$ cat src/rtl/fetch_buf_rd.sv
// fetch_buf_rd: read-side sequencer for the 256-word fetch pixel buffer.
// Issues one read per cycle, captures the 1-cycle-latency read data into
// a 2-entry FIFO and streams it out over valid/ready. Issue is credit-gated
// so that back-pressure never drops a word.

`ifndef PIXEL_WIDTH
// Fallback when enc_defines.v is not part of the compile.
`define PIXEL_WIDTH 8
`endif

module fetch_buf_rd (
    input  logic                      clk,
    input  logic                      rst_n,
    input  logic                      start_i,
    input  logic [7:0]                base_addr_i,
    input  logic [8:0]                len_i,
    output logic                      busy_o,
    output logic                      done_o,
    output logic                      b_re_o,
    output logic [7:0]                b_addr_o,
    input  logic [`PIXEL_WIDTH*8-1:0] b_data_i,
    output logic [`PIXEL_WIDTH*8-1:0] data_o,
    output logic                      valid_o,
    input  logic                      ready_i
);
    localparam int DW = `PIXEL_WIDTH*8;

    typedef enum logic [1:0] {IDLE, READ, DRAIN} state_t;

    state_t          state;
    logic [7:0]      addr_q;
    logic [8:0]      remain_q;
    logic            inflight;    // read issued last cycle; data on b_data_i now
    logic [1:0]      fifo_cnt;
    logic            wr_ptr;
    logic            rd_ptr;
    logic [DW-1:0]   fifo_mem [2];

    logic            push;
    logic            pop;
    logic [2:0]      occ;         // words that will occupy the FIFO after this cycle
    logic [1:0]      fifo_nxt;

    assign push     = inflight;
    assign pop      = valid_o & ready_i;
    assign occ      = {1'b0, fifo_cnt} + {2'b0, inflight} - {2'b0, pop};
    assign fifo_nxt = fifo_cnt + {1'b0, push} - {1'b0, pop};

    // A new read is only issued if its data is guaranteed a FIFO slot.
    assign b_re_o   = (state == READ) && (remain_q != 9'd0) && (occ < 3'd2);
    assign b_addr_o = addr_q;

    assign valid_o  = (fifo_cnt != 2'd0);
    assign data_o   = fifo_mem[rd_ptr];

    // Control FSM: latches the command, walks the address, signals completion.
    always_ff @(posedge clk or negedge rst_n) begin
        if (!rst_n) begin
            state    <= IDLE;
            addr_q   <= 8'd0;
            remain_q <= 9'd0;
            busy_o   <= 1'b0;
            done_o   <= 1'b0;
        end else begin
            done_o <= 1'b0;
            case (state)
                IDLE: begin
                    if (start_i) begin
                        if (len_i != 9'd0) begin
                            addr_q   <= base_addr_i;
                            remain_q <= len_i;
                            busy_o   <= 1'b1;
                            state    <= READ;
                        end else begin
                            done_o <= 1'b1;
                        end
                    end
                end
                READ: begin
                    if (b_re_o) begin
                        addr_q   <= addr_q + 8'd1;
                        remain_q <= remain_q - 9'd1;
                        if (remain_q == 9'd1)
                            state <= DRAIN;
                    end
                end
                DRAIN: begin
                    // Finish on the edge that empties the FIFO so done_o
                    // lands in the first cycle with nothing left to send.
                    if (!inflight && fifo_nxt == 2'd0) begin
                        done_o <= 1'b1;
                        busy_o <= 1'b0;
                        state  <= IDLE;
                    end
                end
                default: state <= IDLE;
            endcase
        end
    end

    // Read-latency tracker: marks the cycle in which b_data_i is valid.
    always_ff @(posedge clk or negedge rst_n) begin
        if (!rst_n) inflight <= 1'b0;
        else        inflight <= b_re_o;
    end

    // Output FIFO: captures read data the cycle it appears, pops on handshake.
    always_ff @(posedge clk or negedge rst_n) begin
        if (!rst_n) begin
            fifo_cnt    <= 2'd0;
            wr_ptr      <= 1'b0;
            rd_ptr      <= 1'b0;
            fifo_mem[0] <= '0;
            fifo_mem[1] <= '0;
        end else begin
            if (push) begin
                fifo_mem[wr_ptr] <= b_data_i;
                wr_ptr           <= ~wr_ptr;
            end
            if (pop)
                rd_ptr <= ~rd_ptr;
            fifo_cnt <= fifo_nxt;
        end
    end

endmodule

$ cat config.mk
export PLATFORM = ihp-sg13g2
export DESIGN_NAME = fetch_buf_rd
export DESIGN_NICKNAME = d
export VERILOG_FILES = /design/src/rtl/fetch_buf_rd.sv
export SDC_FILE = /design/constraint.sdc
export NUM_CORES = 1
export LEC_CHECK = 0
export BUFFER_PORTS_ARGS = -buffer_cell sg13g2_buf_2
export CORE_UTILIZATION = 55
export CTS_CLUSTER_DIAMETER = 50
export DETAILED_ROUTE_END_ITERATION = 16
export HOLD_SLACK_MARGIN = 0.06
export PLACE_DENSITY_LB_ADDON = 0.1
export SLEW_MARGIN = 30
export SYNTH_ARGS = -nofsm -noshare
export SYNTH_HDL_FRONTEND = slang
export SYNTH_SLANG_ARGS = --single-unit
$ cat constraint.sdc
create_clock -name clk -period 1.5 [get_ports clk]
set_clock_uncertainty 0.05 [all_clocks]
set_input_delay 0.375 -clock clk [delete_from_list [all_inputs] [get_ports clk]]
set_output_delay 0.375 -clock clk [all_outputs]
set_load 0.01 [all_outputs]
Word-level counts from Yosys, hierarchy flattened
Index checks and enable logic that the tools add are counted.
Widths: inputs -> output; s select.
- add/sub/neg operators: 6
- $lt $le $gt $ge: 4
- eq/ne operators: 8
- mux-type cells: 28
- bitwise gates (word level): 5
- reductions and logical operators: 15
- operator list (operator ; count):
    $mux 64 ; 4
    $bwmux 128 ; 1
    $demux 64 s1 ; 1
    $mux 9 ; 3
    $mux 8 ; 3
    $pmux 9 s2 ; 1
    $reduce_bool 9->1 ; 2
    $pmux 8 s2 ; 1
    $mux 2 ; 5
    $eq 9x1->1 const B ; 1
    $sub 9x1->9 const B ; 1
    $add 8x1->8 const B ; 1
    $ne 2x2->1 const B ; 4
    $reduce_and 4->1 ; 2
    $mux 1 ; 6
    $pmux 2 s3 ; 1
    $reduce_bool 2->1 ; 3
    $reduce_and 5->1 ; 1
    $ge 2x2->1 const B ; 2
    $logic_and 1x1->1 ; 4
    $logic_not 2->1 ; 2
    $not 1->2 ; 2
    $pmux 1 s2 ; 2
    $add 2x1->3 ; 1
    11 further kinds ; 12
- flip-flop bits (word level): 154
- word-level logic and storage cells: 77

Depth between registers and ports, before layout
Gate-level depths: netlist of the first run.
- depth after elaboration: 7
- depth in mapped cells: 10
- gate-level depth less buffers: 5

Worst setup path before layout of the first run
No wires, ideal clock.
- path kind: input-to-reg
- start point: input port len_i[3]
- end point: register remain_q[8]
- library setup time: 0.126 ns
- data arrival time: 1.117 ns
- data required time: 1.324 ns
- path slack: 0.207 ns
- stages: 8
- buffers on the path: 3
- cells stage by stage: nor4_1 > and3_1 > buf_2 > nor2_2 > and2_1 > buf_4 > buf_16 > o21ai_1
- cells in the longest elaborated chain, start to end: 3
- ends and longest elaborated chain (element ; RTL line ; source):
    from (decl) ; 16 ; input logic [8:0] len_i,
    $reduce_bool 9->1 ; 69 ; if (len_i != 9'd0) begin
    $ne 2x2->1 (no source line) ; - ;
    $reduce_and 4->1 (no source line) ; - ;
    to (signal assigned) ; 71 ; remain_q <= len_i;
    to (signal assigned) ; 82 ; remain_q <= remain_q - 9'd1;
    to (decl) ; 32 ; logic [8:0] remain_q;
Every way passes these cells.
A chain may end at the register's enable or synchronous reset.

Worst setup path after layout of the first run
- start point: register remain_q[2]
- end point: output port b_re_o
- cells in the longest elaborated chain, start to end: 3
- ends and longest elaborated chain (element ; RTL line ; source):
    $reduce_bool 9->1 ; 50 ; assign b_re_o = (state == READ) && (remain_q != 9'd0) && (occ < 3'd2);
    $logic_and 1x1->1 (2 in series) ; 50 ;
    to (decl) ; 19 ; output logic b_re_o,
Every way passes these cells.

==> results of run 1 <==
-- flip-flops by register name, indices dropped and copies added, names as in the netlist --
name      flops
state         2
inflight      1
rd_ptr        1
busy_o        1
wr_ptr        1
fifo_cnt      2
fifo_mem    128
b_addr_o      8
remain_q      9
done_o        1
-- worst max-delay path, cell delays in order (launching register included) --
cell	delay (ps)
dfrbpq_2	210
nor3_2	160
nand3_1	110
o21ai_1	80
nor2_1	80
buf_2	90
-- power by group through the flow --
stage          logic (mW)  registers [mW]  clock network (mW)
3_3_place_gp         6.04            8.99                   0
6_report             6.90            9.06                4.55
2_1_floorplan        4.18            8.80                   0
5_1_grt              7.42            9.23                4.79
3_5_place_dp         6.13            9.07                   0
4_1_cts              6.42            9.05                4.58
-- metrics by stage --
step                util, %  cells
CTS                    71.2    820
floorplan                 -    554
detailed placement     63.7    760
global placement       63.7    760
global route           73.1    831
finish                 73.1    831
-- cells in the mapped netlist --
cell type and number:
nand3_1 13, nand2_1 13, nor3_1 17, buf_2 9, a21o_1 3, xnor2_1 2
buf_1 27, a221oi_1 2, dfrbpq_1 154, and2_1 6, nor2_1 15, or2_1 4
nor2b_1 9, a22oi_1 5, o21ai_1 21, nand3b_1 2, nor4_2 1, or3_1 1
nor3_2 1, and3_1 4, nor4_1 3, buf_4 3, and4_1 3, buf_16 1
nand2b_1 5, buf_8 1, nand4_1 4, nor2_2 1, xor2_1 1, inv_1 8
a21oi_1 23, mux2_1 192
-- cell type report --
class,instances,area (um^2)
Fill cell,939,6230
Clock buffer,49,1500
Timing Repair Buffer,263,2760
Inverter,8,43.5
Clock inverter,6,32.7
Sequential cell,154,7560
Multi-Input combinational cell,351,5030
-- final timing paths --
check	start	end	slack, ps	cells after the start
max in group asynchronous	rst_n	fifo_mem[26]	660	3
setup reg to reg	remain_q[4]	remain_q[3]	140	8
min in group asynchronous	rst_n	fifo_mem[60]	310	2
setup / recovery	remain_q[2]	b_re_o	-10	5
hold / removal	b_data_i[38]	fifo_mem[102]	150	2
hold reg to reg	wr_ptr	wr_ptr	250	1
-- cells by family (layout without fill, tap and decap cells) --
logic type | Yosys count | after routing | share of synthesized area, %
buffers and inverters | 49 | 326 | 3.34
xor gates and xnor gates | 3 | 3 | 0.336
muxes | 192 | 192 | 26.8
and+or+nand+nor | 102 | 102 | 7.33
AOI/OAI and AO/OA | 54 | 54 | 4.01
DFF | 154 | 154 | 58.1
-- per-layer routing --
layer / vias to the layer above / global-route usage (%) / wire [um]
Metal4: 0 / 0.0502 / 470
Metal3: 110 / 15.1 / 11200
Metal5: - / 0 / 0
Metal2: 2449 / 24.7 / 14000
Metal1: 2663 / - / -
-- timing repair --
item	in CTS	in global routing
pin swaps	2	6
endpoints found under the setup margin	61	66
gates cloned	0	0
setup buffers	5	13
gates resized for setup	30	32
==> run summary, run 1 <==
Vias per Instance - 6.28
slew margin rel. - 89.6%
Layout Nets - 912
first-pass GRT wire length - 39,600 um
Remaining DRCs - 0
Mapped Area - 13,000 um^2
DR iter-0 viols - 311
die width - 189 um
final WL - 25,700 um
CP required - 1070 ps
PortBufs - 160
Hold Fails Final Rpt - 0
I/O pin count - 161
Max-Cap Viols - 0
H-tree depth - 5
number of library cell types mapped by synthesis - 32
DP Wirelength - 19,200 um
Root Driver - buf_8
Tcrit/Tclk final - 101%
final worst slack - -13.8 ps
Slew @ Worst Pin - 262 ps
Leak - 551 nW
PwrDens - 1210 nW/um^2
switching portion of total power - 23.4%
Syn Inst Count - 554
core area - 23,200 um^2
fmax - 661 MHz
tapcell count - 0
Yosys reg bits - 154
hold-fix buffers at CTS - 0
Max Buffers Root-to-Sink - 3
DIE AREA - 35,600 um^2
row cnt - 40
Total GRT Usage - 9.68%
gpl congestion - 0.543
status - finished with violations
CP Capture Type - output port
CP Data Arrival Time - 1090 ps
final instance area - 16,900 um^2
violated checks - fanout limit, setup timing
Seq pwr share - 44.2%
Synth top area share - 58.1%
detailed-route via count - 5,222
Comb power frac - 33.6%
# diodes - 0
Final min period - 1510 ps
initial antenna violation count - 0
Yosys warning total - 1
Mapped Avg Cell Area - 23.4 um^2
CTS Buf Count - 49
DP Area - 14,800 um^2
Clock transition at path regs - 20 ps
number of global-route vias before repair - 5,630
DP Worst Slack - -11.0 ps
Setup violations, final - 1
total gr overflow - 0
Synthesized Nets - 639
Crit Path Max Fanout - 5
Hold Crit Class - primary input to flop
starting density of the core - 56.1%
largest net degree at the start of global routing - 17
Setup TNS - -13.8 ps
Max rail drop VDD - 9400 uV
Area contributors post-synth - dfrbpq_1 58%, mux2_1 27%, a21oi_1 1.6%
max-fanout violation count - 1
sequential cell area fraction in the yosys report - 58.1%
final hold slack - 153 ps
Worst-Skew Late Latency - 360 ps
crit path kind - flop to output port
Antenna Nets Post-Route - 0
Clk network pwr share - 22.2%
Startpoint Class - flop
RSZ-0062 raised after global routing - true
chip height - 189 um
clock sink count - 154
most common cell after layout, fill and taps aside - mux2_1
Internal Power - 15.7 mW
Synth area leader - dfrbpq_1
switching power - 4.79 mW
DRT Pass-1 Iters - 4
mean routed wirelength per cell - 30.9 um
Area Growth Syn to Fin - 30.4%
Final Total Pwr - 20.5 mW
highest-count cells in the layout ignoring fill and taps - 192 x mux2_1, 174 x buf_2, 146 x dfrbpq_1, 70 x buf_1, 39 x buf_8
Slew Viols, Final - 0
fraction of layout cells with a size suffix above 1 - 31.2%
TritonCTS clock tree - done
Note: power is estimated with default switching activity, not from simulation.
==> run 2: changes to the inputs <==
- CAP_MARGIN: not set -> 20
- clock period: 1.5 -> 1.6 ns (I/O delays scaled with it)
==> run 2 against run 1 <==
- the run ends with fanout limit unresolved
- global-route usage fell by 0.21 points
- utilization fell by 2.1 points
- clock power fell by 5.9%
- power fell by 9.7%
- clock-buffer cell count did not move
- routed wire length fell by 2.3%
- critical path depth did not move
- worst setup slack improved by 79 ps
- largest cell class unchanged
- largest power group unchanged
==> run summary, run 2 (synthesized netlist as in run 1, its figures left out) <==
largest net degree at the start of global routing - 17 (unchanged)
RSZ-0062 raised after global routing - true
Crit Path Max Fanout - 4 (-1)
R2R cell count - 9 (+1)
total gr overflow - 0 (unchanged)
Total GRT Usage - 9.47% (-0.21 points)
CP Data Arrival Time - 1090 ps (about the same)
Worst-Skew Late Latency - 370 ps (about the same)
CP Capture Type - output port
Hold Crit Class - primary input to flop
max reg flops - 128 (unchanged)
Setup violations, final - 0 (-1)
final hold slack - 181 ps (+28.3 ps)
DR iter-0 viols - 280 (-10%)
Area Growth Syn to Fin - 26.6%
Hold Fails Final Rpt - 0 (unchanged)
Leak - 565 nW (+2.6%)
row cnt - 40 (unchanged)
tapcell count - 0 (unchanged)
Remaining DRCs - 0 (unchanged)
Layout Nets - 900 (-1.3%)
Clock transition at path regs - 20 ps (about the same)
Max Buffers Root-to-Sink - 3 (unchanged)
Final min period - 1540 ps
number of global-route vias before repair - 5,637 (+0.12%)
Final Total Pwr - 18.5 mW (-9.7%)
hold path depth - 2 (unchanged)
TritonCTS clock tree - done
chip height - 189 um (unchanged)
initial antenna violation count - 0 (unchanged)
status - finished with violations
Hold EP - fifo_mem[118]
Critical-path top delay cell - dfrbpq_1
final core utilization - 70.9% (-2.1 points)
max-fanout violation count - 1 (unchanged)
# diodes - 0 (unchanged)
final WL - 25,100 um (-2.3%)
most common cell after layout, fill and taps aside - mux2_1
clock sink count - 154 (unchanged)
violated checks - fanout limit
die width - 189 um (unchanged)
Slew @ Worst Pin - 337 ps (+75.6 ps)
Worst R2R Start - remain_q[4]
crit path kind - flop to output port
R2R Path End - remain_q[4]
Top reg by flops - fifo_mem
detailed-route via count - 5,150 (-1.4%)
CP top delay family - simple AND/OR/NAND/NOR gates
CTS Buf Count - 49 (unchanged)
Max rail drop VDD - 13,100 uV (+39%)
first-pass GRT wire length - 39,000 um (-1.7%)
Setup TNS - 0 ps (+13.8 ps)
Critical Path Start - remain_q[4]
Fillers - 997 (+6.2%)
Antenna Nets Post-Route - 0 (unchanged)
starting density of the core - 56.1% (unchanged)
Buf/Inv on CP - 1 (unchanged)
final worst slack - 64.7 ps (+78.5 ps)
DIE AREA - 35,600 um^2 (unchanged)
fraction of layout cells with a size suffix above 1 - 29.9% (-1.3 points)
stages on the worst setup path - 5 (unchanged)
gpl congestion - 0.547 (+0.68%)
DP Worst Slack - -61.0 ps (-50.0 ps)
I/O pin count - 161 (unchanged)
DRT Pass-1 Iters - 4 (unchanged)
Slew Viols, Final - 0 (unchanged)
PortBufs - 160 (unchanged)
Vias per Instance - 6.29 (about the same)
mean routed wirelength per cell - 30.6 um (-0.90%)
slew margin rel. - 86.5% (-3.0 points)
R2R setup slack - 130 ps (about the same)
core area - 23,200 um^2 (unchanged)
Slowest Stage Delay on Critical Path - 210 ps (about the same)
Startpoint Class - flop
CP required - 1150 ps (+80 ps)
hold path start - b_data_i[54]
CP cell instances - nor4_2, nand3_1, o21ai_1, nor2_1, buf_2
Root Driver - buf_8
fmax - 651 MHz
H-tree depth - 5 (unchanged)
Tcrit/Tclk final - 96.0%
DP Wirelength - 19,100 um (-0.69%)
highest-count cells in the layout ignoring fill and taps - 192 x mux2_1, 177 x buf_2, 153 x dfrbpq_1, 62 x buf_1, 39 x buf_8
Max-Cap Viols - 0 (unchanged)
PwrDens - 1130 nW/um^2 (-7.0%)
run 2: changes by cell type in the layout (fill, tap and decap cells not counted), sizes merged:
cell,previous run,this run
buf,312,300
run 2: layout make-up:
class                      instances  area (um^2)  area share, %
clock inverter                     6         32.7          0.199
inverter                           8         43.5          0.265
sequential                       154         7550           45.9
clock buffer                      49         1500           9.16
timing repair buffer             251         2280           13.9
multi-input combinational        351         5010           30.5
run 2: timing repair:
action,CTS,global route
setup buffers,2,0
resized for setup,13,6
hold buffers,0,0
endpoints found under the setup margin,50,28
pin swaps,2,0
run 2: worst max path at each step:
stage	to
after floorplan	remain_q[8]
after global placement	b_addr_o[3]
after detailed placement	b_addr_o[4]
after CTS	data_o[44]
after global routing	b_re_o
final	b_re_o
run 2: stage by stage:
| stage | cell area [um^2] | instances |
|---|---|---|
| after global routing | 16400 | 819 |
| after detailed placement | 14800 | 762 |
| final | 16400 | 819 |
| after CTS | 16400 | 819 |
| after global placement | 14800 | 759 |
| after floorplan | 13000 | 554 |
run 2: per-layer routing:
layer   vias to the layer above  routed length (um)  global-route usage, %
Metal3                       81               10800                   14.4
Metal2                     2424               13900                   24.7
Metal1                     2645                   -                      -
Metal4                        0                 428                 0.0126
Metal5                        -                   0                      0
run 2: report_power, final:
| part | switching (mW) | internal [mW] |
|---|---|---|
| sequential | 0.696 | 7.77 |
| combinational | 2.33 | 3.44 |
| clock | 1.31 | 2.97 |
| total | 4.34 | 14.2 |
